===== src/rtl/wb_ram_arbiter.sv =====
`timescale 1ns/1ps
// Round-robin two-master Wishbone B3 arbiter sharing the RAM data port between ibus (m0) and dbus (m1).
// A grant is held for a whole bus cycle; a watchdog turns a hung slave access into err to the owner.
module wb_ram_arbiter #(
    parameter int AW      = 32,
    parameter int DW      = 32,
    parameter int TIMEOUT = 256
) (
    input  logic              wb_clk_i,
    input  logic              wb_rst_n_i,
    input  logic [AW-1:0]     m0_adr_i,
    input  logic [DW-1:0]     m0_dat_i,
    input  logic [DW/8-1:0]   m0_sel_i,
    input  logic              m0_we_i,
    input  logic              m0_cyc_i,
    input  logic              m0_stb_i,
    input  logic [2:0]        m0_cti_i,
    input  logic [1:0]        m0_bte_i,
    output logic [DW-1:0]     m0_dat_o,
    output logic              m0_ack_o,
    output logic              m0_err_o,
    output logic              m0_rty_o,
    input  logic [AW-1:0]     m1_adr_i,
    input  logic [DW-1:0]     m1_dat_i,
    input  logic [DW/8-1:0]   m1_sel_i,
    input  logic              m1_we_i,
    input  logic              m1_cyc_i,
    input  logic              m1_stb_i,
    input  logic [2:0]        m1_cti_i,
    input  logic [1:0]        m1_bte_i,
    output logic [DW-1:0]     m1_dat_o,
    output logic              m1_ack_o,
    output logic              m1_err_o,
    output logic              m1_rty_o,
    output logic [AW-1:0]     s_adr_o,
    output logic [DW-1:0]     s_dat_o,
    output logic [DW/8-1:0]   s_sel_o,
    output logic              s_we_o,
    output logic              s_cyc_o,
    output logic              s_stb_o,
    output logic [2:0]        s_cti_o,
    output logic [1:0]        s_bte_o,
    input  logic [DW-1:0]     s_dat_i,
    input  logic              s_ack_i,
    input  logic              s_err_i,
    input  logic              s_rty_i,
    output logic [1:0]        grant_o,
    output logic              timeout_o
);
    localparam int SW = DW / 8;
    localparam int WW = (TIMEOUT > 1) ? $clog2(TIMEOUT) : 1;
    localparam logic [WW-1:0] WDOG_LAST = WW'((TIMEOUT > 0) ? TIMEOUT - 1 : 0);
    localparam bit WDOG_EN = (TIMEOUT != 0);

    typedef enum logic [1:0] {IDLE, OWN0, OWN1, ABORT} state_t;

    state_t        state_reg, state_next;
    logic          last_reg, last_next;
    logic          owner_reg, owner_next;
    logic [WW-1:0] wdog_reg, wdog_next;

    logic [AW-1:0] adr_m [2];
    logic [DW-1:0] dat_m [2];
    logic [SW-1:0] sel_m [2];
    logic [2:0]    cti_m [2];
    logic [1:0]    bte_m [2];
    logic [1:0]    we_m, cyc_m, stb_m;

    assign adr_m[0] = m0_adr_i;  assign adr_m[1] = m1_adr_i;
    assign dat_m[0] = m0_dat_i;  assign dat_m[1] = m1_dat_i;
    assign sel_m[0] = m0_sel_i;  assign sel_m[1] = m1_sel_i;
    assign cti_m[0] = m0_cti_i;  assign cti_m[1] = m1_cti_i;
    assign bte_m[0] = m0_bte_i;  assign bte_m[1] = m1_bte_i;
    assign we_m     = {m1_we_i, m0_we_i};
    assign cyc_m    = {m1_cyc_i, m0_cyc_i};
    assign stb_m    = {m1_stb_i, m0_stb_i};

    logic owning, own_cyc, resp, pending, expire;

    assign owning  = (state_reg == OWN0) || (state_reg == OWN1);
    assign own_cyc = cyc_m[owner_reg];

    // Request path is a pure mux so a dropped owner cyc reaches the slave in the same cycle.
    assign s_cyc_o = owning & own_cyc;
    assign s_stb_o = owning & stb_m[owner_reg];
    assign s_we_o  = owning & we_m[owner_reg];
    assign s_adr_o = owning ? adr_m[owner_reg] : '0;
    assign s_dat_o = owning ? dat_m[owner_reg] : '0;
    assign s_sel_o = owning ? sel_m[owner_reg] : '0;
    assign s_cti_o = owning ? cti_m[owner_reg] : '0;
    assign s_bte_o = owning ? bte_m[owner_reg] : '0;

    assign resp      = s_ack_i | s_err_i | s_rty_i;
    assign pending   = s_cyc_o & s_stb_o & ~resp;
    assign expire    = WDOG_EN && pending && (wdog_reg == WDOG_LAST);
    assign timeout_o = expire;

    always_comb begin
        grant_o = 2'b00;
        if (state_reg != IDLE) begin
            grant_o = owner_reg ? 2'b10 : 2'b01;
        end
    end

    logic [1:0] ack_v, err_v, rty_v;

    genvar gi;
    generate
        for (gi = 0; gi < 2; gi++) begin : g_resp
            logic mine;
            assign mine      = owning && (owner_reg == 1'(gi));
            assign ack_v[gi] = mine & s_ack_i;
            assign err_v[gi] = mine & (s_err_i | expire);
            assign rty_v[gi] = mine & s_rty_i;
        end
    endgenerate

    assign m0_ack_o = ack_v[0];
    assign m0_err_o = err_v[0];
    assign m0_rty_o = rty_v[0];
    assign m1_ack_o = ack_v[1];
    assign m1_err_o = err_v[1];
    assign m1_rty_o = rty_v[1];
    assign m0_dat_o = s_dat_i;
    assign m1_dat_o = s_dat_i;

    always_comb begin
        state_next = state_reg;
        last_next  = last_reg;
        owner_next = owner_reg;
        wdog_next  = '0;
        case (state_reg)
            IDLE: begin
                // On a tie the master that was not served last wins.
                if (cyc_m[0] && (!cyc_m[1] || last_reg)) begin
                    state_next = OWN0;
                    owner_next = 1'b0;
                end else if (cyc_m[1]) begin
                    state_next = OWN1;
                    owner_next = 1'b1;
                end
            end
            OWN0, OWN1: begin
                if (!own_cyc) begin
                    state_next = IDLE;
                    last_next  = owner_reg;
                end else if (expire) begin
                    state_next = ABORT;
                end else if (pending && WDOG_EN) begin
                    wdog_next = wdog_reg + 1'b1;
                end
            end
            ABORT: begin
                if (!own_cyc) begin
                    state_next = IDLE;
                    last_next  = owner_reg;
                end
            end
            default: state_next = IDLE;
        endcase
    end

    always_ff @(posedge wb_clk_i or negedge wb_rst_n_i) begin
        if (!wb_rst_n_i) begin
            state_reg <= IDLE;
            last_reg  <= 1'b1;
            owner_reg <= 1'b0;
            wdog_reg  <= '0;
        end else begin
            state_reg <= state_next;
            last_reg  <= last_next;
            owner_reg <= owner_next;
            wdog_reg  <= wdog_next;
        end
    end
endmodule


===== config.mk =====
export PLATFORM = ihp-sg13g2
export DESIGN_NAME = wb_ram_arbiter
export DESIGN_NICKNAME = d
export VERILOG_FILES = /design/src/rtl/wb_ram_arbiter.sv
export SDC_FILE = /design/constraint.sdc
export NUM_CORES = 1
export LEC_CHECK = 0
export ABC_AREA = 1
export BUFFER_PORTS_ARGS = -buffer_cell sg13g2_buf_2
export CAP_MARGIN = 25
export CORE_UTILIZATION = 35
export CTS_CLUSTER_DIAMETER = 80
export DETAILED_ROUTE_END_ITERATION = 10
export PLACE_DENSITY = 0.85
export SLEW_MARGIN = 30
export SYNTH_ARGS = -nofsm -noshare
export SYNTH_HDL_FRONTEND = slang
export SYNTH_SLANG_ARGS = --single-unit

===== constraint.sdc =====
create_clock -name wb_clk_i -period 3.1 [get_ports wb_clk_i]
set_clock_uncertainty 0.2 [all_clocks]
set_input_delay 0.775 -clock wb_clk_i [delete_from_list [all_inputs] [get_ports wb_clk_i]]
set_output_delay 0.775 -clock wb_clk_i [all_outputs]
set_load 0.05 [all_outputs]

==> metrics, run 1 <==
final setup vio count 0; Setup Total Neg Slack 0 ns; post-synthesis sequential area ratio 0.169; hold_ws 0.0956 ns; post-synthesis register bit count 12; Synthesis Warnings 1; vias per cell 4.87; min setup slack post-route 0.435 ns; WL Metal3 6.68 mm; final hold vios 0; Largest register FFs 8; Slew Viols, Final 0; FF/Latch Area 588 µm²; CP startpoint kind input pin; Cell Area, Synth 3480 µm²; leakage 317 nW; CTS sink cnt 12; port buffer count 241; fmax 0.375 GHz; # IOs 338; Initial Util 0.356; Metal4 routed WL 299 µm; dpl hpwl 12.8 mm; crit path max fanout 6; Cell Chain, Critical Path buf_2 -> inv_1 -> o21ai_1 -> nand3_1 -> a21oi_1 -> nand2_2 -> a21oi_1 -> buf_2; post-route insts no fill 583; CP required 2.12 ns; CP max-delay cell buf_2; max_slew headroom 0.886; routed vias 2838; CTS tree done; placed inst area 5210 µm²; Root Driver buf_4; Least-Margin Pin Slew 0.285 ns; post-CTS resize count 0; vias in the first global route 2832; clock-pin transition on the worst setup and hold timing paths 0.04 ns; Max clock buf depth 2; largest net degree at the start of global routing 9; period utilization 0.860; Hold Buf Count CTS 0; max-cap violations 0; # DRC 0; Chip Width 135 µm; drt first pass iters 4; type of the worst setup path in2out; DR iter-0 viols 107; Max VDD drop 7.14 mV; RSZ-0062 raised after global routing no; CTS H-tree lvls 1; fin area 5260 µm²; Crit path arrival time 1.69 ns; Cell Pwr Density 462 nW/µm²; diode count 0; Final ANT Viol Nets 0; slowest stage delay, CP 0.17 ns; syn_area_per_cell 8.81 µm²; FILL cells 596; DRT Metal2 WL 7.11 mm; syn nets 584; die area 18100 µm²; Inst Count DP 580; CP Capture Type output port; Layout area overhead 51.1%; Final Power 2.43 mW; final WL 14.1 mm; Die Y 135 µm; Avg WL per Cell 24.2 µm; Mapped Cells 395; final worst path period need 2.66 ns; Tot GR Track Use 0.100; CP startpoint m0_cyc_i; Netlist cell types 17; Hold WC Path Type reg2reg; max-fanout violation count 0; core box area 9770 µm²; launch point of the worst reg-to-reg path wdog_reg[0]; Clk Latency, worst-skew pair 0.17 ns; Final #Nets 774; grt ovf 0; status finished clean; Placer Congestion 0.614; Placement Setup Slack 0.457 ns; antenna violations before repair 0; first-pass GRT wire length 20.0 mm; post-CTS setup buffer count 0; CTS Buf Count 3; fraction of layout cells with a size suffix above 1 0.439; # Taps 0; multi-input logic area 1750 µm²; fin util 0.538; row count 26; min-delay src wdog_reg[0]
path summary, 6_finish.rpt:
path,cells past startpoint,slack (ns),end
max,8,0.44,m0_err_o
max in group asynchronous,2,1.84,wdog_reg[1]
max reg2reg,8,1.78,state_reg[1]
min in group asynchronous,1,0.65,wdog_reg[3]
min reg2reg,1,0.1,wdog_reg[0]
min,1,0.1,wdog_reg[0]
power by group:
| part | total (mW) | switching, mW | internal (mW) |
|---|---|---|---|
| sequential | 0.261 | 0.0150 | 0.246 |
| combinational | 2.10 | 1.56 | 0.538 |
| clock | 0.0664 | 0.0306 | 0.0356 |
| total | 2.43 | 1.61 | 0.820 |
layout make-up:
class                      count  share of cell area
timing repair buffer         265               0.450
sequential                    12               0.112
inverter                      94              0.0977
multi-input combinational    209               0.332
clock buffer                   3             0.00828
cells in the mapped netlist, drive strengths merged:
| master | number | area (µm²) |
|---|---|---|
| nor3 | 10 | 105 |
| a21oi | 5 | 45.4 |
| nand3 | 6 | 54.4 |
| o21ai | 78 | 708 |
| mux2 | 1 | 18.1 |
| dfrbpq | 12 | 588 |
| nand2 | 88 | 650 |
| inv | 94 | 513 |
| nor2b | 1 | 9.07 |
| buf | 80 | 631 |
| nor2 | 20 | 156 |
layout by cell type (no fill, tap or decap), types with 2 or more instances in the layout:
master and count:
buf_2 244, inv_1 93, nand2_1 85, o21ai_1 78, buf_1 21, nor2_1 17
dfrbpq_1 12, nor3_1 8, nand3_1 6, a21oi_1 5, nor2_2 3, nand2_2 3
buf_4 3, nor3_2 2
kinds of logic after synthesis:
family / synth area share
compound gates: 0.216
buf+inv: 0.329
flops: 0.169
mux: 0.00522
simple gates: 0.280
per-layer routing:
layer / vias to the layer above / global-route usage / share of wire
Metal1: 1506 / - / -
Metal5: - / 0 / 0
Metal3: 67 / 0.168 / 0.47
Metal2: 1265 / 0.237 / 0.50
Metal4: 0 / 0.00287 / 0.021
critical path: cells and delay by family:
kind                   cells  cell delay [ns]
buffers and inverters      3             0.27
AND/OR/NAND/NOR            2             0.24
AO/OA/AOI/OAI              3             0.40
No activity file was read; power rests on OpenSTA's default activity.
==> run 2, diff against run 1 <==
- CORE_UTILIZATION: 35 -> 29
- PLACE_DENSITY: 0.85 -> 0.75
- clock period: 3.1 -> 2.2 ns (I/O delays scaled with it)
==> metrics, run 2 (synthesized netlist as in run 1, its figures left out) <==
final worst path period need 2.15 ns; DR iter-0 viols 112 (+4.7%); routed vias 2843 (+0.18%); port buffer count 241 (unchanged); Final ANT Viol Nets 0 (unchanged); Crit path arrival time 1.40 ns (-0.29 ns); diode count 0 (unchanged); # IOs 338 (unchanged); CP startpoint kind input pin; final setup vio count 0 (unchanged); fraction of layout cells with a size suffix above 1 0.452 (+0.0125); FILL cells 744 (+25%); final WL 13.6 mm (-3.4%); Setup Total Neg Slack 0 ns (unchanged); vias in the first global route 2972 (+4.9%); first-pass GRT wire length 20.1 mm (+0.61%); CTS tree done; Clk Latency, worst-skew pair 0.17 ns (about the same); min setup slack post-route 0.0505 ns (-0.385 ns); fmax 0.465 GHz; commonest non-fill, non-tap cell in the layout buf_2; CTS H-tree lvls 1 (unchanged); largest net degree at the start of global routing 9 (unchanged); Slew Viols, Final 0 (unchanged); Cell Pwr Density 651 nW/µm² (+41%); vias per cell 4.83 (-0.84%); final hold vios 0 (unchanged); CTS Buf Count 3 (unchanged); clock-pin transition on the worst setup and hold timing paths 0.04 ns (about the same); type of the worst setup path in2out; leakage 420 nW (+32%); die area 20900 µm² (+15%); max-fanout violation count 0 (unchanged); Hold WC Path Type reg2reg; grt ovf 0 (unchanged); # Taps 0 (unchanged); CP required 1.45 ns (-0.67 ns); FF/Latch Area 588 µm² (unchanged); Tot GR Track Use 0.0824 (-0.0177); reg2reg setup slack 0.76 ns (-1.02 ns); period utilization 0.977; placed inst area 5280 µm² (+1.3%); Chip Width 145 µm (+7.3%); # DRC 0 (unchanged); most frequent cells in the layout buf_2, inv_1, nand2_1; Final #Nets 780 (+0.78%); Max VDD drop 8.30 mV (+16%); Root Driver buf_4; crit path max fanout 4 (-2); antenna violations before repair 0 (unchanged); row count 28 (+7.7%); drt first pass iters 6 (+2); multi-input logic area 1760 µm² (+0.73%); Largest register FFs 8 (unchanged); Placer Congestion 0.625 (+1.7%); dpl hpwl 12.2 mm (-4.2%); CP Capture Type output port; CTS sink cnt 12 (unchanged); max-cap violations 0 (unchanged); max_slew headroom 0.909 (+0.0224); Placement Setup Slack 0.0185 ns (-0.439 ns); Max clock buf depth 2 (unchanged); status finished clean; fin area 5370 µm² (+2.1%); Die Y 145 µm (+7.3%); core box area 11500 µm² (+18%); Least-Margin Pin Slew 0.229 ns (-0.0561 ns); Layout area overhead 54.3%; Avg WL per Cell 23.1 µm (-4.4%); Initial Util 0.302 (-0.0546)
==> run 2: layout make-up <==
| cell class | count | area share |
|---|---|---|
| clock buffers | 3 | 0.00811 |
| multi-input cells | 209 | 0.328 |
| repair buffers | 271 | 0.459 |
| flip-flops and latches | 12 | 0.110 |
| inverters | 94 | 0.0957 |
==> run 2: path summary, 6_finish.rpt <==
check / from / end / depth (start not counted)
hold reg to reg: wdog_reg[0] / wdog_reg[0] / 1
min in group asynchronous: wb_rst_n_i / wdog_reg[1] / 1
max in group asynchronous: wb_rst_n_i / wdog_reg[7] / 2
setup / recovery: m0_cyc_i / m0_err_o / 8
hold / removal: wdog_reg[0] / wdog_reg[0] / 1
setup reg to reg: wdog_reg[0] / state_reg[1] / 9
==> run 2: routing by layer <==
metal   wire length (µm)  share of wire  vias up  track usage
Metal3              6590           0.48       62        0.142
Metal2              6820           0.50     1267        0.191
Metal5                 0              0        -            0
Metal1                 -              -     1514            -
Metal4               206          0.015        0      0.00263
==> run 2: timing repair <==
item | CTS | global route
hold buffers | 0 | 0
setup buffers | 0 | 1
gates resized for setup | 0 | 10
setup endpoints to repair | 0 | 50
==> run 2: metrics by stage <==
stage / hold slack (ns) / total power [mW] / instances / utilization
final: 0.0911 / 3.49 / 589 / 0.465
after global routing: 0.114 / 3.69 / 589 / 0.465
after CTS: 0.0933 / 3.47 / 588 / 0.462
after detailed placement: 0.0788 / 3.38 / 585 / 0.458
after global placement: 0.0703 / 3.35 / 585 / 0.458
after floorplan: 0.0579 / 2.57 / 395 / -
==> run 2: critical path, cell delays in order <==
cell,delay (ns)
buf_2,0.05
inv_1,0.05
o21ai_1,0.16
nand3_1,0.13
a21oi_2,0.12
nand2_2,0.09
a21oi_1,0.10
buf_4,0.15
==> run 2: power breakdown <==
part	internal (mW)	switching (mW)
Clock	0.0501	0.0422
Combinational	0.830	2.20
Sequential	0.347	0.0193
